This run uses the IHP SG13G2 PDK with a modified .lib file. The gates' delay, capacitance and power values were changed, so the results differ from those of the original IHP SG13G2. The other PDK files (.lef, .gds, wire RC) are unchanged.

### src/rtl/ddr_to_rgb.sv
// Frame reader: pulls 64-word bursts of stored pixels from MCB read port p1
// and pushes them into the display-side pixel FIFO, one command in flight at a time.
module ddr_to_rgb #(
    parameter int          RGB_WIDTH        = 24,
    parameter int          DATA_COUNT_WIDTH = 11,
    parameter int          FIFO_DEPTH       = 2048,
    parameter int          PIXEL_COUNT      = 4096,
    parameter logic [29:0] BASE_ADDR        = 30'h0
) (
    input  logic                        clk,
    input  logic                        rst,
    input  logic                        c3_calib_done,
    input  logic                        frame_start,
    output logic                        frame_done,
    output logic                        busy,
    output logic                        error,
    output logic                        c3_p1_cmd_en,
    output logic [2:0]                  c3_p1_cmd_instr,
    output logic [5:0]                  c3_p1_cmd_bl,
    output logic [29:0]                 c3_p1_cmd_byte_addr,
    input  logic                        c3_p1_cmd_full,
    output logic                        c3_p1_rd_en,
    input  logic [31:0]                 c3_p1_rd_data,
    input  logic                        c3_p1_rd_empty,
    input  logic                        c3_p1_rd_overflow,
    input  logic                        c3_p1_rd_error,
    output logic [RGB_WIDTH-1:0]        fifo_data_in,
    output logic                        fifo_write_enable,
    input  logic [DATA_COUNT_WIDTH-1:0] fifo_wr_data_count,
    input  logic                        fifo_full,
    output logic [7:0]                  led
);

    localparam int BURSTS = PIXEL_COUNT / 64;
    localparam int BC_W   = $clog2(BURSTS + 1);
    localparam logic [BC_W-1:0] LAST_BURST = BC_W'(BURSTS);
    // Room for a whole burst plus two words of slack for the count's update lag.
    localparam logic [DATA_COUNT_WIDTH-1:0] SPACE_LIMIT = DATA_COUNT_WIDTH'(FIFO_DEPTH - 66);

    typedef enum logic [2:0] {
        WAIT_CALIB,
        IDLE,
        WAIT_SPACE,
        ISSUE,
        READ,
        CHECK
    } state_t;

    state_t          state;
    logic [29:0]     addr;
    logic [BC_W-1:0] burst_cnt;
    logic [6:0]      word_cnt;
    logic [7:0]      frame_cnt;
    logic            calib_q;
    logic            pop;
    logic            unused_rd_bits;

    assign unused_rd_bits = ^c3_p1_rd_data[31:RGB_WIDTH];

    assign c3_p1_cmd_instr = 3'b011;
    assign c3_p1_cmd_bl    = 6'd63;

    assign pop = (state == READ) && !c3_p1_rd_empty && (word_cnt < 7'd64) && !fifo_full;
    assign c3_p1_rd_en = pop;

    assign led = {frame_cnt[4:0], error, busy, calib_q};

    always_ff @(posedge clk) begin
        if (rst) begin
            state               <= WAIT_CALIB;
            addr                <= BASE_ADDR;
            burst_cnt           <= '0;
            word_cnt            <= '0;
            frame_cnt           <= '0;
            calib_q             <= 1'b0;
            busy                <= 1'b0;
            error               <= 1'b0;
            frame_done          <= 1'b0;
            c3_p1_cmd_en        <= 1'b0;
            c3_p1_cmd_byte_addr <= '0;
            fifo_write_enable   <= 1'b0;
            fifo_data_in        <= '0;
        end else begin
            c3_p1_cmd_en <= 1'b0;
            frame_done   <= 1'b0;
            calib_q      <= c3_calib_done;
            error        <= error | c3_p1_rd_overflow | c3_p1_rd_error;

            // pop -> push stage: the popped word lands in the pixel FIFO next cycle
            fifo_write_enable <= pop;
            if (pop) begin
                fifo_data_in <= c3_p1_rd_data[RGB_WIDTH-1:0];
            end

            case (state)
                WAIT_CALIB: begin
                    if (c3_calib_done) begin
                        state <= IDLE;
                    end
                end
                IDLE: begin
                    if (frame_start) begin
                        busy      <= 1'b1;
                        addr      <= BASE_ADDR;
                        burst_cnt <= '0;
                        state     <= WAIT_SPACE;
                    end
                end
                WAIT_SPACE: begin
                    if (fifo_wr_data_count <= SPACE_LIMIT) begin
                        state <= ISSUE;
                    end
                end
                ISSUE: begin
                    if (!c3_p1_cmd_full) begin
                        c3_p1_cmd_en        <= 1'b1;
                        c3_p1_cmd_byte_addr <= addr;
                        addr                <= addr + 30'd256;
                        state               <= READ;
                    end
                end
                READ: begin
                    if (pop) begin
                        if (word_cnt == 7'd63) begin
                            word_cnt  <= '0;
                            burst_cnt <= burst_cnt + 1'b1;
                            state     <= CHECK;
                        end else begin
                            word_cnt <= word_cnt + 7'd1;
                        end
                    end
                end
                CHECK: begin
                    if (burst_cnt == LAST_BURST) begin
                        frame_done <= 1'b1;
                        busy       <= 1'b0;
                        frame_cnt  <= frame_cnt + 8'd1;
                        state      <= IDLE;
                    end else begin
                        state <= WAIT_SPACE;
                    end
                end
                default: state <= WAIT_CALIB;
            endcase
        end
    end

endmodule

### config.mk
export PLATFORM = ihp-sg13g2
export DESIGN_NAME = ddr_to_rgb
export DESIGN_NICKNAME = d
export VERILOG_FILES = /design/src/rtl/ddr_to_rgb.sv
export SDC_FILE = /design/constraint.sdc
export NUM_CORES = 1
export LEC_CHECK = 0
export BUFFER_PORTS_ARGS = -buffer_cell sg13g2_buf_2
export CAP_MARGIN = 20
export CELL_PAD_IN_SITES_DETAIL_PLACEMENT = 1
export CELL_PAD_IN_SITES_GLOBAL_PLACEMENT = 1
export CORE_MARGIN = 35
export CORE_UTILIZATION = 38
export DETAILED_ROUTE_END_ITERATION = 16
export LIB_FILES = /design/modified/sg13g2_stdcell_typ_1p20V_25C.lib
export PLACE_DENSITY_LB_ADDON = 0.2
export SETUP_SLACK_MARGIN = 0.02
export SYNTH_ARGS = -nofsm -noshare
export SYNTH_HDL_FRONTEND = slang
export SYNTH_SLANG_ARGS = --single-unit
### constraint.sdc
create_clock -name clk -period 0.9 [get_ports clk]
set_input_delay 0.045 -clock clk [delete_from_list [all_inputs] [get_ports clk]]
set_output_delay 0.045 -clock clk [all_outputs]
set_load 0.05 [all_outputs]
### ihp-sg13g2_excerpts/config.mk
# Excerpt of ihp-sg13g2/config.mk
# The design's config.mk overrides what is set with ?=.
export DONT_USE_CELLS += \
sg13g2_lgcp_1 \
sg13g2_sighold \
sg13g2_slgcp_1 \
sg13g2_dfrbp_2
export IO_PLACER_V ?= Metal2
export IO_PLACER_H ?= Metal3
export MIN_ROUTING_LAYER    ?= Metal2
export MAX_ROUTING_LAYER    ?= Metal5
### ihp-sg13g2_excerpts/tech.lef
# Excerpt of ihp-sg13g2/lef/sg13g2_tech.lef
LAYER Metal2
  TYPE ROUTING ;
  DIRECTION VERTICAL ;
  PITCH 0.48 ;
  WIDTH 0.20 ;
END Metal2
LAYER Metal3
  TYPE ROUTING ;
  DIRECTION HORIZONTAL ;
  PITCH 0.42 ;
  WIDTH 0.20 ;
END Metal3
LAYER Metal4
  TYPE ROUTING ;
  DIRECTION VERTICAL ;
  PITCH 0.48 ;
  WIDTH 0.20 ;
END Metal4
LAYER Metal5
  TYPE ROUTING ;
  DIRECTION HORIZONTAL ;
  PITCH 0.42 ;
  WIDTH 0.20 ;
END Metal5
# Excerpt of ihp-sg13g2/lef/sg13g2_stdcell.lef
SITE CoreSite
  CLASS CORE ;
  SIZE 0.48 BY 3.78 ;
END CoreSite
### ihp-sg13g2_excerpts/setRC.tcl
# Excerpt of ihp-sg13g2/setRC.tcl
# Resistance in kohm and capacitance in pF, per um of wire. Final timing uses extracted values instead.
set_layer_rc -layer Metal2 -resistance 2.53519E-03 -capacitance 1.69121E-04
set_layer_rc -layer Metal3 -resistance 1.54329E-03 -capacitance 1.82832E-04
set_layer_rc -layer Metal4 -resistance 6.31424E-04 -capacitance 1.66454E-04
set_layer_rc -layer Metal5 -resistance 6.84051E-04 -capacitance 8.57431E-05
set_wire_rc -signal -resistance 2.07259E-03 -capacitance 1.73072E-04
set_wire_rc -clock -resistance 2.48603E-03 -capacitance 1.44812E-04
### ihp-sg13g2_excerpts/modified/cells.lib
/* Modified .lib (not the original IHP SG13G2 values) */
/* Excerpt of the modified library that the flow read. It holds, for a selection of cell families,
   the type with the most instances after synthesis of the first run. Some cells of the worst setup
   path after synthesis of the first run are included. Delay tables are given for some arcs of that
   path, cut to the rows and columns near its slews and loads. Where several tables fit an arc's
   edges, the slowest sets its delay; tables that set no delay on this path are left out. Further
   tables are examples, with their first few index points only. Other cells, attributes and tables
   are omitted. */
/* /design/modified/sg13g2_stdcell_typ_1p20V_25C.lib (modified) */
library (sg13g2_stdcell_typ_1p20V_25C) {
  delay_model : table_lookup;
  capacitive_load_unit (1,pf);
  leakage_power_unit : "1pW";
  time_unit : "1ns";
  voltage_unit : "1V";
  input_threshold_pct_fall : 50;
  input_threshold_pct_rise : 50;
  nom_voltage : 1.2;
  output_threshold_pct_fall : 50;
  output_threshold_pct_rise : 50;
  slew_lower_threshold_pct_fall : 20;
  slew_lower_threshold_pct_rise : 20;
  slew_upper_threshold_pct_fall : 80;
  slew_upper_threshold_pct_rise : 80;
  power_lut_template (POWER_7x7ds1) {
    variable_1 : input_transition_time;
    variable_2 : total_output_net_capacitance;
  }
  lu_table_template (TIMING_DELAY_7x7ds1) {
    variable_1 : input_net_transition;
    variable_2 : total_output_net_capacitance;
  }
  power_lut_template (passive_POWER_7x1ds1) {
    variable_1 : input_transition_time;
  }
  cell (sg13g2_a21o_1) {
    area : 12.7008;
    pin (X) {
      direction : "output";
      function : "((A1*A2)+B1)";
      max_capacitance : 0.3;
      timing () {
        related_pin : "A2";
        timing_sense : positive_unate;
        timing_type : combinational;
        when : "!B1";
        cell_rise (TIMING_DELAY_7x7ds1) {
          index_1 ("0.0966, 0.174, 0.3294");
          index_2 ("0.001, 0.0234");
          values ( \
            "0.101403, 0.162473", \
            "0.122267, 0.184278", \
            "0.153742, 0.217448" \
          );
        }
      }
    }
    pin (A1) {
      direction : "input";
      capacitance : 0.00225559;
      rise_capacitance : 0.00224928;
      fall_capacitance : 0.00226191;
    }
    pin (A2) {
      direction : "input";
      capacitance : 0.00233009;
      rise_capacitance : 0.00236665;
      fall_capacitance : 0.00229352;
    }
    pin (B1) {
      direction : "input";
      capacitance : 0.00218425;
      rise_capacitance : 0.00223765;
      fall_capacitance : 0.00213087;
    }
  }
  cell (sg13g2_a21oi_1) {
    area : 9.072;
    cell_leakage_power : 214.072;
    pin (Y) {
      direction : "output";
      function : "!((A1*A2)+B1)";
      max_capacitance : 0.3;
      internal_power () {
        related_pin : "B1";
        rise_power (POWER_7x7ds1) {
          index_1 ("0.0186, 0.0966, 0.174");
          index_2 ("0.001, 0.0234, 0.039");
          values ( \
            "0.00280007, 0.00335874, 0.00330721", \
            "0.00272585, 0.00304801, 0.00310798", \
            "0.00291813, 0.00295243, 0.00302673" \
          );
        }
      }
    }
    pin (A1) {
      direction : "input";
      capacitance : 0.00250155;
      rise_capacitance : 0.00247831;
      fall_capacitance : 0.00252479;
    }
    pin (A2) {
      direction : "input";
      capacitance : 0.00253108;
      rise_capacitance : 0.00256953;
      fall_capacitance : 0.00249262;
    }
    pin (B1) {
      direction : "input";
      capacitance : 0.00238898;
      rise_capacitance : 0.0024475;
      fall_capacitance : 0.00233047;
    }
  }
  cell (sg13g2_a21oi_2) {
    area : 14.5152;
    pin (Y) {
      direction : "output";
      function : "!((A1*A2)+B1)";
      max_capacitance : 0.6;
      timing () {
        related_pin : "A1";
        timing_sense : negative_unate;
        timing_type : combinational;
        cell_fall (TIMING_DELAY_7x7ds1) {
          index_1 ("0.0186, 0.0966");
          index_2 ("0.001, 0.0468");
          values ( \
            "0.0310413, 0.114921", \
            "0.0548026, 0.151068" \
          );
        }
      }
    }
    pin (A1) {
      direction : "input";
      capacitance : 0.00482482;
      rise_capacitance : 0.00477923;
      fall_capacitance : 0.00487041;
    }
    pin (A2) {
      direction : "input";
      capacitance : 0.00504663;
      rise_capacitance : 0.00512223;
      fall_capacitance : 0.00497104;
    }
    pin (B1) {
      direction : "input";
      capacitance : 0.00468129;
      rise_capacitance : 0.00479877;
      fall_capacitance : 0.0045638;
    }
  }
  cell (sg13g2_a221oi_1) {
    area : 14.5152;
    pin (Y) {
      direction : "output";
      function : "!((A1*A2)+(B1*B2)+C1)";
      max_capacitance : 0.3;
      timing () {
        related_pin : "B1";
        timing_sense : negative_unate;
        timing_type : combinational;
        when : "(A1 * !A2 * B2 * !C1)";
        cell_rise (TIMING_DELAY_7x7ds1) {
          index_1 ("0.0966, 0.174");
          index_2 ("0.001, 0.0234, 0.039");
          values ( \
            "0.10501, 0.280317, 0.399128", \
            "0.121764, 0.302649, 0.421758" \
          );
        }
      }
    }
    pin (A1) {
      direction : "input";
      capacitance : 0.00246224;
      rise_capacitance : 0.00244124;
      fall_capacitance : 0.00248324;
    }
    pin (A2) {
      direction : "input";
      capacitance : 0.00249205;
      rise_capacitance : 0.00253213;
      fall_capacitance : 0.00245198;
    }
    pin (B1) {
      direction : "input";
      capacitance : 0.00242736;
      rise_capacitance : 0.00242045;
      fall_capacitance : 0.00243427;
    }
    pin (B2) {
      direction : "input";
      capacitance : 0.00250709;
      rise_capacitance : 0.00256076;
      fall_capacitance : 0.00245343;
    }
    pin (C1) {
      direction : "input";
      capacitance : 0.0023704;
      rise_capacitance : 0.0024347;
      fall_capacitance : 0.0023061;
    }
  }
  cell (sg13g2_and2_1) {
    area : 9.072;
    cell_leakage_power : 132.106;
    pin (X) {
      direction : "output";
      function : "(A*B)";
      max_capacitance : 0.3;
    }
    pin (A) {
      direction : "input";
      capacitance : 0.00231373;
      rise_capacitance : 0.00231538;
      fall_capacitance : 0.00231207;
    }
    pin (B) {
      direction : "input";
      capacitance : 0.00230787;
      rise_capacitance : 0.00235644;
      fall_capacitance : 0.00225929;
    }
  }
  cell (sg13g2_and4_1) {
    area : 14.5152;
    pin (X) {
      direction : "output";
      function : "(A*B*C*D)";
      max_capacitance : 0.3;
      timing () {
        related_pin : "C";
        timing_sense : positive_unate;
        timing_type : combinational;
        cell_rise (TIMING_DELAY_7x7ds1) {
          index_1 ("0.0186, 0.0966, 0.174");
          index_2 ("0.001, 0.0234");
          values ( \
            "0.132963, 0.214514", \
            "0.160705, 0.242539", \
            "0.18185, 0.264809" \
          );
        }
      }
    }
    pin (A) {
      direction : "input";
      capacitance : 0.00215649;
      rise_capacitance : 0.00214432;
      fall_capacitance : 0.00216866;
    }
    pin (B) {
      direction : "input";
      capacitance : 0.00227117;
      rise_capacitance : 0.00230254;
      fall_capacitance : 0.00223979;
    }
    pin (C) {
      direction : "input";
      capacitance : 0.00226698;
      rise_capacitance : 0.00230682;
      fall_capacitance : 0.00222714;
    }
    pin (D) {
      direction : "input";
      capacitance : 0.00227423;
      rise_capacitance : 0.00232266;
      fall_capacitance : 0.00222579;
    }
  }
  cell (sg13g2_buf_1) {
    area : 7.2576;
    cell_leakage_power : 206.293;
    pin (X) {
      direction : "output";
      function : "A";
      max_capacitance : 0.3;
      timing () {
        related_pin : "A";
        timing_sense : positive_unate;
        timing_type : combinational;
        cell_rise (TIMING_DELAY_7x7ds1) {
          index_1 ("0.0186, 0.0966, 0.174");
          index_2 ("0.001, 0.0234, 0.039");
          values ( \
            "0.0382697, 0.0887925, 0.122346", \
            "0.0638902, 0.114906, 0.148514", \
            "0.0799168, 0.1315, 0.165044" \
          );
        }
      }
    }
    pin (A) {
      direction : "input";
      capacitance : 0.00176544;
      rise_capacitance : 0.00178833;
      fall_capacitance : 0.00174256;
    }
  }
  cell (sg13g2_dfrbpq_1) {
    area : 48.9888;
    cell_leakage_power : 433.939;
    pin (Q) {
      direction : "output";
      function : "IQ";
      max_capacitance : 0.3;
      timing () {
        related_pin : "CLK";
        timing_sense : non_unate;
        timing_type : rising_edge;
        cell_rise (TIMING_DELAY_7x7ds1) {
          index_1 ("0.0186, 0.0966, 0.174");
          index_2 ("0.001, 0.0234, 0.039");
          values ( \
            "0.110982, 0.157305, 0.188059", \
            "0.137657, 0.184388, 0.215225", \
            "0.155882, 0.202527, 0.233356" \
          );
        }
      }
    }
    pin (CLK) {
      direction : "input";
      capacitance : 0.00271429;
      rise_capacitance : 0.00290996;
      fall_capacitance : 0.002486;
      internal_power () {
        rise_power (passive_POWER_7x1ds1) {
          index_1 ("0.0186, 0.0966");
          values ( \
            "0.0109363, 0.0105539" \
          );
        }
      }
    }
    pin (D) {
      direction : "input";
      capacitance : 0.00139123;
      rise_capacitance : 0.00138134;
      fall_capacitance : 0.00140113;
    }
    pin (RESET_B) {
      direction : "input";
      capacitance : 0.00498493;
      rise_capacitance : 0.00499466;
      fall_capacitance : 0.00497681;
    }
    ff (IQ,IQN) {
      clear : "RESET_B'";
      clocked_on : "CLK";
      next_state : "D";
    }
  }
  cell (sg13g2_inv_1) {
    area : 5.4432;
    cell_leakage_power : 59.223;
    pin (Y) {
      direction : "output";
      function : "!(A)";
      max_capacitance : 0.3;
      timing () {
        related_pin : "A";
        timing_sense : negative_unate;
        timing_type : combinational;
        cell_rise (TIMING_DELAY_7x7ds1) {
          index_1 ("0.0186, 0.0966, 0.174");
          index_2 ("0.001, 0.0234");
          values ( \
            "0.0191252, 0.0789541", \
            "0.0370451, 0.118462", \
            "0.0459971, 0.149758" \
          );
        }
      }
    }
    pin (A) {
      direction : "input";
      capacitance : 0.00255203;
      rise_capacitance : 0.00259809;
      fall_capacitance : 0.00250598;
    }
  }
  cell (sg13g2_nand2_1) {
    area : 7.2576;
    cell_leakage_power : 86.1203;
    pin (Y) {
      direction : "output";
      function : "!(A*B)";
      max_capacitance : 0.3;
      internal_power () {
        related_pin : "B";
        rise_power (POWER_7x7ds1) {
          index_1 ("0.0186, 0.0966, 0.174");
          index_2 ("0.001, 0.0234, 0.039");
          values ( \
            "0.00220587, 0.00237271, 0.0023448", \
            "0.00203336, 0.00221878, 0.00222465", \
            "0.00216492, 0.00214904, 0.002191" \
          );
        }
      }
    }
    pin (A) {
      direction : "input";
      capacitance : 0.00222217;
      rise_capacitance : 0.00225428;
      fall_capacitance : 0.00219005;
    }
    pin (B) {
      direction : "input";
      capacitance : 0.00229315;
      rise_capacitance : 0.00238394;
      fall_capacitance : 0.00220235;
    }
  }
  cell (sg13g2_nand4_1) {
    area : 10.8864;
    pin (Y) {
      direction : "output";
      function : "!(A*B*C*D)";
      max_capacitance : 0.3;
      timing () {
        related_pin : "D";
        timing_sense : negative_unate;
        timing_type : combinational;
        cell_fall (TIMING_DELAY_7x7ds1) {
          index_1 ("0.0186, 0.0966, 0.174");
          index_2 ("0.001, 0.0234");
          values ( \
            "0.0688537, 0.216539", \
            "0.090299, 0.240688", \
            "0.104995, 0.260152" \
          );
        }
      }
    }
    pin (A) {
      direction : "input";
      capacitance : 0.00221069;
      rise_capacitance : 0.0022349;
      fall_capacitance : 0.00218648;
    }
    pin (B) {
      direction : "input";
      capacitance : 0.00231796;
      rise_capacitance : 0.00239237;
      fall_capacitance : 0.00224354;
    }
    pin (C) {
      direction : "input";
      capacitance : 0.00233238;
      rise_capacitance : 0.00241658;
      fall_capacitance : 0.00224818;
    }
    pin (D) {
      direction : "input";
      capacitance : 0.00230949;
      rise_capacitance : 0.00240338;
      fall_capacitance : 0.00221561;
    }
  }
  cell (sg13g2_nor2_1) {
    area : 7.2576;
    cell_leakage_power : 135.995;
    pin (Y) {
      direction : "output";
      function : "!(A+B)";
      max_capacitance : 0.3;
      timing () {
        related_pin : "A";
        timing_sense : negative_unate;
        timing_type : combinational;
        cell_rise (TIMING_DELAY_7x7ds1) {
          index_1 ("0.0186, 0.0966, 0.174");
          index_2 ("0.001, 0.0234");
          values ( \
            "0.0234908, 0.0968335", \
            "0.0367419, 0.114262", \
            "0.0439421, 0.12947" \
          );
        }
      }
    }
    pin (A) {
      direction : "input";
      capacitance : 0.00209807;
      rise_capacitance : 0.0020784;
      fall_capacitance : 0.00211773;
    }
    pin (B) {
      direction : "input";
      capacitance : 0.00201415;
      rise_capacitance : 0.00206501;
      fall_capacitance : 0.00196328;
    }
  }
  cell (sg13g2_o21ai_1) {
    area : 9.072;
    cell_leakage_power : 106.378;
    pin (Y) {
      direction : "output";
      function : "!((A1+A2)*B1)";
      max_capacitance : 0.3;
      timing () {
        related_pin : "A1";
        timing_sense : negative_unate;
        timing_type : combinational;
        cell_rise (TIMING_DELAY_7x7ds1) {
          index_1 ("0.0186, 0.0966, 0.174");
          index_2 ("0.001, 0.0234, 0.039");
          values ( \
            "0.0374312, 0.125231, 0.185351", \
            "0.053395, 0.143378, 0.203656", \
            "0.063775, 0.158908, 0.219407" \
          );
        }
      }
    }
    pin (A1) {
      direction : "input";
      capacitance : 0.00242752;
      rise_capacitance : 0.00249421;
      fall_capacitance : 0.00236082;
    }
    pin (A2) {
      direction : "input";
      capacitance : 0.00240523;
      rise_capacitance : 0.00253983;
      fall_capacitance : 0.00227064;
    }
    pin (B1) {
      direction : "input";
      capacitance : 0.00231093;
      rise_capacitance : 0.00237573;
      fall_capacitance : 0.00224614;
    }
  }
  cell (sg13g2_or2_1) {
    area : 9.072;
    cell_leakage_power : 97.6607;
    pin (X) {
      direction : "output";
      function : "(A+B)";
      max_capacitance : 0.3;
      timing () {
        related_pin : "A";
        timing_sense : positive_unate;
        timing_type : combinational;
        cell_rise (TIMING_DELAY_7x7ds1) {
          index_1 ("0.0186, 0.0966, 0.174");
          index_2 ("0.001, 0.0234, 0.039");
          values ( \
            "0.0343837, 0.074628, 0.101122", \
            "0.0570535, 0.0976171, 0.124144", \
            "0.0716732, 0.112767, 0.139268" \
          );
        }
      }
    }
    pin (A) {
      direction : "input";
      capacitance : 0.00227125;
      rise_capacitance : 0.00226256;
      fall_capacitance : 0.00227993;
    }
    pin (B) {
      direction : "input";
      capacitance : 0.00211335;
      rise_capacitance : 0.00216104;
      fall_capacitance : 0.00206565;
    }
  }
  cell (sg13g2_tiehi) {
    area : 7.2576;
    cell_leakage_power : 102.196;
    pin (L_HI) {
      direction : "output";
      function : "1";
    }
  }
  cell (sg13g2_xor2_1) {
    area : 14.5152;
    cell_leakage_power : 229.173;
    pin (X) {
      direction : "output";
      function : "(A^B)";
      max_capacitance : 0.3;
      timing () {
        related_pin : "A";
        timing_sense : non_unate;
        timing_type : combinational;
        cell_rise (TIMING_DELAY_7x7ds1) {
          index_1 ("0.0186, 0.0966, 0.174");
          index_2 ("0.001, 0.0234, 0.039");
          values ( \
            "0.0311249, 0.101054, 0.148947", \
            "0.04629, 0.118597, 0.166646", \
            "0.0555705, 0.133364, 0.181816" \
          );
        }
      }
    }
    pin (A) {
      direction : "input";
      capacitance : 0.00459622;
      rise_capacitance : 0.00465092;
      fall_capacitance : 0.0045415;
    }
    pin (B) {
      direction : "input";
      capacitance : 0.00410849;
      rise_capacitance : 0.00417342;
      fall_capacitance : 0.00404356;
    }
  }
}
Results with the modified .lib:
# == Word-level counts from Yosys, hierarchy flattened ==
# Index checks and enable logic that the tools add are counted.
# classes
n_mul,0
n_div,0
mux,21
eq_ne,14
n_shift,0
bitwise_logic,5
n_reduce_logical,18
magnitude_cmp,2
n_addsub,4
# ops
op,n
$mux W30,2
$pmux W30 S2,1
$add A30 B9 Y30 const B,1
$mux W7,4
$mux W3,6
$pmux W3 S6,1
$add A7 B1 Y7 const B,2
$pmux W7 S2,1
$ne A2 B2 Y1 const B,6
$le A11 B11 Y1 const B,1
$add A8 B1 Y8 const B,1
$eq A7 B6 Y1 const B,1
$eq A7 B7 Y1 const B,1
$lt A7 B7 Y1 const B,1
$eq A3 B2 Y1 const B,2
$eq A3 B3 Y1 const B,2
$reduce_and A2 Y1,3
$reduce_and A3 Y1,2
$reduce_and A6 Y1,1
$reduce_bool A2 Y1,3
$mux W1,4
$reduce_and A4 Y1,1
$reduce_or A2 Y1,2
$eq A3 B1 Y1 const B,1
other kinds (8),14
# word_totals
output_inout_bits,77
mem_count,0
regBits,115
mem_bits_rw,0
latch_bits,0
elab_cells,77
rom_bits,0
in_bits,52

# == Logic depth before layout (Yosys ltp) ==
# Gate-level depths: netlist of the first run.
# logic_depth
depth_word,6
depth_mapped,9
ltp_nobuf,6

# == Least setup slack after synthesis of the first run ==
# No wires, ideal clock.
# synth_timing
path_kind,flip-flop to flip-flop
startpoint,register word_cnt[2]
endpoint,register burst_cnt[6]
path_stages_with_launch,6
required_ns,0.815
setup_slack_ns,0.019
setup_ns,0.085
path_buffers,0
arrival_time_ns,0.795
period_less_slack_ns,0.881
path_cell_list,dfrbpq_1 > and4_1 > nand4_1 > a221oi_1 > a21o_1 > a21oi_2
# synth_between
elab_chain_cells,5
elab_cells_between_ends,7
classes_between,order compare (1); eq/ne (3); reduce/logical (3)
# synth_rtl
element,line_no,source
"start, declared",52,logic [6:0] word_cnt;
"start signal, assigned",129,word_cnt <= word_cnt + 7'd1;
$lt A7 B7 Y1,63,assign pop = (state == READ) && !c3_p1_rd_empty && (word_cnt < 7'd64) && !fifo_full;
$logic_and A1 B1 Y1 (2 in a row),63,
$ne A2 B2 Y1 (no line),n/a,
$reduce_and A4 Y1 (no line) *,n/a,
"end signal, assigned",126,burst_cnt <= burst_cnt + 1'b1;
"end, declared",51,logic [BC_W-1:0] burst_cnt;
# Mark *: on every way between the ends. The rest lies on a longest branch, timed or not.
# A chain may end at the register's enable or synchronous reset.

# == Worst setup path after layout of the first run ==
# layout_timing
startpoint,register word_cnt[2]
endpoint,register burst_cnt[2]
# Same word-level chain as after synthesis.

# == Cells and area after synthesis of the first run, for the excerpt's cell types ==
# synth_cell_usage
cell,n,total_area_um2
nand2_1,112,812.9
dfrbpq_1,96,4702.9
a21oi_1,57,517.1
buf_1,46,333.8
nor2_1,37,268.5
nand4_1,19,206.8
xor2_1,18,261.3
o21ai_1,18,163.3
inv_1,14,76.2
and2_1,9,81.6
a221oi_1,5,72.6
or2_1,5,45.4
a21o_1,4,50.8
and4_1,3,43.5
a21oi_2,1,14.5
tiehi,1,7.3
types not in the excerpt (13),54,584.2
total,499,8242.7

# == Slew, load and delay along the worst setup path after synthesis of the first run ==
# No wires, ideal clock.
# synth_path_start
path_kind,flip-flop to flip-flop
launch_clk_at_ns,0.0000
# synth_path_arcs
cell,arc,edges,input_slew_ns,load_pF,cell_delay_ns
dfrbpq_1,CLK -> Q,rise -> rise,0.0000,0.0094,0.1219
and4_1,C -> X,rise -> rise,0.0350,0.0072,0.1613
nand4_1,D -> Y,rise -> fall,0.0538,0.0144,0.1677
a221oi_1,B1 -> Y,fall -> rise,0.1586,0.0088,0.1814
a21o_1,A2 -> X,rise -> rise,0.1537,0.0048,0.1272
a21oi_2,A1 -> Y,rise -> fall,0.0321,0.0014,0.0359
# synth_capture
arrival_time_ns,0.7954
required_ns,0.8146
setup_slack_ns,0.0192

Results with the modified .lib:
==> results.md, run 1 <==
* Routability cong. at roughly 0.57
* Die Y-Extent at between 200 and 250 um
* Final #Nets at ~830
* Crit path launch type: register
* Leakage at between 1000 and 1500 nW
* Reg area at 4710 um2
* Area growth from synthesis to layout at 38.2%
* FF-to-FF setup slack at ~26 ps
* Initial DRC Count at approximately 180
* CP required at about 1000 ps
* Initial antenna violation count at 0
* Seq pwr share at 0.548
* Final Skew at 1.72 ps
* Worst-margin pin slew at 197 ps
* Slowest cell on crit path: and4_1
* Final min period at 874 ps
* RSZ-0062 raised after global routing: yes
* Area after DPL at between 10000 and 15000 um2
* Failing checks: fanout limit
* Synthesis warning total at 1
* Reg-to-Reg Start: word_cnt[2]
* Buf/Inv on CP at 2
* Initial DRT Pass Iterations at 4
* Status: finished, violations left
* Max Clk Rate at 1140 MHz
* Total core area at ~21000 um2
* R2r worst-path depth at 7
* TritonCTS clock tree: done
* Post-Syn Area at 8240 um2
* CP Cell Sequence: and4_1, nand4_1, buf_2, buf_1, a221oi_1, xnor2_1, nor2_1
* Cell area after layout at ~11000 um2
* Netlist cell types at 29
* Final slew viol count at 0
* Clk sinks at 96
* Fillcell total at ~1400
* Critical Path AT at roughly 990 ps
* Pwr per Cell Area at about 940 nW/um2
* Critical Path End Type: register
* Final hold slack at 35.5 ps
* Hold Violations, Final at 0
* Die ar. at between 40000 and 50000 um2
* Final Cycle Share at 0.971
* Sequential area share after synthesis at 0.571
* Area of the multi-input gates at 3110 um2
* Worst vdd ir at around 17 mV
* Switch share at 0.149
* Total number of vias at 4013
* Initial Util at 0.391
* Die X at around 220 um
* CP peak stage delay at around 160 ps
* Hold wc startpoint: frame_start
* Cells after synthesis at 499
* Post-DRT Antenna Nets at 0
* Vias in the first global route at roughly 4400
* #FFs+latches synth at 96
* Clk pwr share at 0.386
* # rows at 38
* # DRC at 0
* CTS Buffer Depth at 2
* H-tree depth at 4
* NetSw at 0.00159 W
* Count of final setup violators at 0
* Max-fanout violation count at 1
* Top Ports at 129
* Syn avg cell area at around 17 um2
* Worst-path maximum fanout at 4
* Hold Path Depth at 3
* Max cap viols at 0
* Hold Crit Class: in -> reg
* Crit path from: word_cnt[2]
* Antenna cells at 0
* Largest net degree at the start of global routing at 17
* Tap Cells at 0
* First-pass GRT wire length at 31000 um
* Clock Latency Late Sink at roughly 200 ps
* Crit path max-delay family: simple AND/OR/NAND/NOR gates
* Gr ovfl total at 0
* Combinational share of power at 0.066
* Reg2reg end: burst_cnt[2]
* Vias/cell at 5.20
* Wire per inst at 26.8 um
* Total wire length at ~21000 um
* Worst Hold End: busy
* Overall Global Routing Usage at 0.0577
* Int Pwr at 0.00907 W
* WS Path Type: reg -> reg
* CTS buffer count at 17
* Max-slew headroom at 0.922
* Commonest non-fill, non-tap cell in the layout: nand2_1
* Total Power at approximately 0.011 W
* DP Wirelength at ~16000 um
* Share of cells above drive strength 1 at 0.189
* I/O Buffers at just over 100
* Root Driver: buf_8
* Setup TNS at 0 ps
* Clock-pin slew on the worst setup and hold paths at 20 ps
* Most frequent cells in the layout: nand2_1, buf_2, tiehi
-- power by group through the flow --
stage	Sequential [W]	Combinational, W	Clock (W)
floorplan	0.00587	0.000396	0
detailed placement	0.00588	0.000586	0
global route	0.00585	0.000774	0.00431
global placement	0.00587	0.000576	0
CTS	0.00584	0.000670	0.00419
finish	0.00584	0.000704	0.00411
-- stage by stage --
step | setup slack (ps) | std cells | utilization
after detailed placement | 27.1 | 722 | 0.477
after CTS | 16.1 | 768 | 0.535
final | 26.4 | 772 | 0.540
after global placement | 57.7 | 722 | 0.477
after global routing | -13.7 | 772 | 0.540
after floorplan | 25.3 | 610 | -
-- metal layers --
layer / share of wire / wire, um / track usage / up-vias
Metal2: 0.55 / 11400 / 0.142 / 1829
Metal5: 0 / 0 / 0 / -
Metal4: 0.0076 / 157 / 0 / 0
Metal3: 0.44 / 9120 / 0.0937 / 25
Metal1: - / - / - / 2159
-- flip-flops by register name, indices dropped and copies added (netlist names) --
register,flops
addr,22
burst_cnt,7
busy,1
c3_p1_cmd_byte_addr,22
c3_p1_cmd_en,1
calib_q,1
error,1
fifo_data_in,24
fifo_write_enable,1
frame_cnt,5
frame_done,1
state,3
word_cnt,7
-- Yosys cell counts --
master / n / share of area
nor4_1: 2 / 0.0026
nor2b_1: 4 / 0.0044
tiehi: 1 / 0.00088
or2_1: 5 / 0.0055
a22oi_1: 2 / 0.0026
a21o_1: 4 / 0.0062
or4_1: 2 / 0.0035
nand3_1: 14 / 0.015
and2_1: 9 / 0.0099
xor2_1: 18 / 0.032
nand4_1: 19 / 0.025
o21ai_1: 18 / 0.020
nor2_1: 37 / 0.033
inv_1: 14 / 0.0092
nand3b_1: 2 / 0.0031
nand2b_1: 8 / 0.0088
nor4_2: 2 / 0.0053
xnor2_1: 8 / 0.014
a21oi_2: 1 / 0.0018
nor3_1: 7 / 0.0077
tielo: 1 / 0.00088
nor2_2: 1 / 0.0013
a21oi_1: 57 / 0.063
a221oi_1: 5 / 0.0088
and4_1: 3 / 0.0053
buf_1: 46 / 0.041
buf_2: 1 / 0.0011
nand2_1: 112 / 0.099
dfrbpq_1: 96 / 0.57
-- area by class of cell --
cell class	instances	share of cell area
Inverter	14	0.00717
Multi-Input combinational cell	340	0.273
Timing Repair Buffer	192	0.168
Sequential cell	96	0.414
Clock buffer	17	0.0658
Tie cell	113	0.0720
-- worst reg2reg max path, stage by stage (launching register included) --
cell      delay (ps)
dfrbpq_1         130
and4_1           160
nand4_1          130
buf_2            100
buf_1             60
a221oi_1         140
xnor2_1           60
nor2_1            20
-- logic make-up after synthesis --
family,Yosys count,share of synthesized area
buffers and inverters,61,0.0508
XOR/XNOR,26,0.0458
AND/OR/NAND/NOR,227,0.229
flip-flops,96,0.571
other,2,0.00176
AO/OA/AOI/OAI,87,0.102
-- what timing repair did --
item                                    CTS  global route
endpoints found under the hold margin    26             0
setup buffers                             2             5
endpoints found under the setup margin    2            27
gates resized for setup                   7            20
pin swaps                                 2            12
hold buffers                             27             0
-- how the worst max path moves through the flow --
stage | cells after the start | endpoint | slack (ps)
after floorplan | 5 | burst_cnt[6] | 30
after global placement | 5 | burst_cnt[6] | 60
after detailed placement | 6 | burst_cnt[1] | 30
after CTS | 6 | burst_cnt[6] | 20
after global routing | 6 | burst_cnt[1] | -10
final | 7 | burst_cnt[2] | 30
Power figures use the tool's default switching activity.
==> inputs of run 2 (changes only) <==
CORE_MARGIN = 24   (was 35)
Results with the modified .lib:
==> results.md, run 2 (synthesis results as in run 1) <==
* Status: finished, violations left (unchanged)
* Failing checks: fanout limit (unchanged)
* Biggest register: fifo_data_in (unchanged)
* Seq pwr share at 0.545 (was 0.548)
* # rows at 38 (unchanged)
* Max Clk Rate at 1150 MHz (was 1140 MHz)
* Hold wc startpoint: rst (was frame_start)
* Pwr per Cell Area at 927 nW/um2 (was 936 nW/um2)
* Die Y-Extent at 195 um (was 217 um)
* Fillcell total at 1456 (was 1449)
* Largest net degree at the start of global routing at 17 (unchanged)
* Max cap viols at 0 (unchanged)
* DP Wirelength at 14800 um (was 16500 um)
* Clock-pin slew on the worst setup and hold paths at 20 ps (about the same)
* Critical Path End Type: register (unchanged)
* Final #Nets at 845 (was 826)
* Die X at 195 um (was 217 um)
* CP peak stage delay at 170 ps (was 160 ps)
* Root Driver: buf_8 (unchanged)
* CTS buffer count at 17 (unchanged)
* Max reg flops at 24 (unchanged)
* CP required at 1010 ps (was 1020 ps)
* Critical Path AT at 980 ps (was 990 ps)
* Worst-margin pin slew at 173 ps (was 197 ps)
* Combinational share of power at 0.072 (was 0.066)
* Crit path from: state[1] (was word_cnt[2])
* Initial DRT Pass Iterations at 4 (unchanged)
* DP Worst Slack at -22.4 ps (was 27.1 ps)
* Slowest cell on crit path: a221oi_1 (was and4_1)
* Post-DRT Antenna Nets at 0 (unchanged)
* Area growth from synthesis to layout at 40.2% (was 38.2%)
* Hold Violations, Final at 0 (unchanged)
* Area of the multi-input gates at 3120 um2 (was 3110 um2)
* Final Skew at 6.10 ps (was 1.72 ps)
* Initial Util at 0.391 (unchanged)
* Reg area at 4700 um2 (was 4710 um2)
* First-pass GRT wire length at 30700 um (was 31000 um)
* I/O Buffers at 103 (unchanged)
* Clk pwr share at 0.383 (was 0.386)
* NetSw at 0.00160 W (was 0.00159 W)
* RSZ-0062 raised after global routing: yes (unchanged)
* Crit path max-delay family: simple AND/OR/NAND/NOR gates (unchanged)
* Commonest non-fill, non-tap cell in the layout: buf_2 (was nand2_1)
* Final Cycle Share at 0.968 (was 0.971)
* Switch share at 0.149 (about the same)
* Worst-path maximum fanout at 6 (was 4)
* Routability cong. at 0.571 (was 0.573)
* Tap Cells at 0 (unchanged)
* Leakage at 977 nW (was 1000 nW)
* Worst vdd ir at 21.2 mV (was 17.4 mV)
* Final hold slack at 45.6 ps (was 35.5 ps)
* Int Pwr at 0.00911 W (was 0.00907 W)
* Largest regs: fifo_data_in: 24 flops, addr: 22 flops, c3_p1_cmd_byte_addr: 22 flops (unchanged)
* Clk sinks at 96 (unchanged)
* Setup TNS at 0 ps (unchanged)
* Hold Crit Class: in -> reg (unchanged)
* Initial antenna violation count at 0 (unchanged)
* Total core area at 21100 um2 (unchanged)
* Reg-to-Reg Start: state[1] (was word_cnt[2])
* WS Path Type: reg -> reg (unchanged)
* Top Ports at 129 (unchanged)
* Count of final setup violators at 0 (unchanged)
* Die ar. at 38100 um2 (was 47200 um2)
* Crit path launch type: register (unchanged)
* Share of cells above drive strength 1 at 0.196 (was 0.189)
* Final slew viol count at 0 (unchanged)
* Cell area after layout at 11600 um2 (was 11400 um2)
* Total wire length at 19600 um (was 20700 um)
* Clock Latency Late Sink at 200 ps (about the same)
* Most frequent cells in the layout: buf_2, nand2_1, tiehi (was nand2_1, buf_2, tiehi)
* Overall Global Routing Usage at 0.0694 (was 0.0577)
* # DRC at 0 (unchanged)
* Max-slew headroom at 0.931 (was 0.922)
* CTS Buffer Depth at 2 (unchanged)
* H-tree depth at 4 (unchanged)
* Vias in the first global route at 4402 (was 4381)
* Area after DPL at 10100 um2 (about the same)
* TritonCTS clock tree: done (unchanged)
* Worst setup margin at 28.6 ps (was 26.4 ps)
* Initial DRC Count at 125 (was 182)
* Wire per inst at 24.8 um (was 26.8 um)
* Max-fanout violation count at 1 (unchanged)
* Total number of vias at 4077 (was 4013)
* Antenna cells at 0 (unchanged)
* Final min period at 871 ps (was 874 ps)
* Buf/Inv on CP at 2 (unchanged)
* CP Cell Sequence: buf_2, or4_1, or2_2, buf_8, a221oi_1, nand3_1, a21oi_2 (was and4_1, nand4_1, buf_2, buf_1, a221oi_1, xnor2_1, nor2_1)
* Gr ovfl total at 0 (unchanged)
* Vias/cell at 5.15 (was 5.20)
[run 2: changes by cell type in the layout (fill, tap and decap cells not counted), moves of 2 or more]
cell | before | now
buf_2 | 110 | 122
buf_1 | 49 | 56
dfrbpq_1 | 91 | 95
dfrbpq_2 | 5 | 1
a21oi_1 | 57 | 55
a21oi_2 | 1 | 3
[run 2: layout make-up]
class	instances	area share
sequential	96	0.407
multi-input combinational	340	0.270
timing repair buffer	211	0.181
tie	113	0.0709
clock buffer	17	0.0648
inverter	14	0.00675
[run 2: through the flow]
| stage | util | total power (W) | instances |
|---|---|---|---|
| after floorplan | - | 0.00627 | 610 |
| after global placement | 0.479 | 0.00646 | 727 |
| after detailed placement | 0.479 | 0.00647 | 727 |
| after CTS | 0.541 | 0.0107 | 779 |
| after global routing | 0.548 | 0.0110 | 791 |
| final | 0.548 | 0.0107 | 791 |
[run 2: what timing repair did]
item | 4_1_cts | 5_1_grt
setup buffers | 8 | 12
setup endpoints to repair | 26 | 42
hold buffers | 27 | 0
hold endpoints to repair | 26 | 0
resized for setup | 14 | 18
pin swaps | 5 | 15
[run 2: power by group through the flow]
stage	clock (W)	combinational [W]	sequential (W)
after floorplan	0	0.000396	0.00587
after global placement	0	0.000592	0.00587
after detailed placement	0	0.000603	0.00587
after CTS	0.00419	0.000716	0.00583
after global routing	0.00436	0.000844	0.00584
final	0.00410	0.000773	0.00583
[run 2: routing by layer]
layer	wire, um	global-route usage
Metal3	8240	0.107
Metal2	11100	0.179
Metal5	0	0
Metal4	210	0
[run 2: worst paths after layout]
| kind | to | slack [ps] | cells past startpoint |
|---|---|---|---|
| worst max-delay path | burst_cnt[6] | 30 | 7 |
| worst min-delay path | fifo_write_enable | 50 | 3 |
| worst max register to register | burst_cnt[6] | 30 | 7 |
| worst min register to register | addr[25] | 190 | 2 |
[run 2: tightest hold or removal path, cell delays in order]
cell and delay [ps]:
buf_2 60, buf_1 90, nor2_1 20
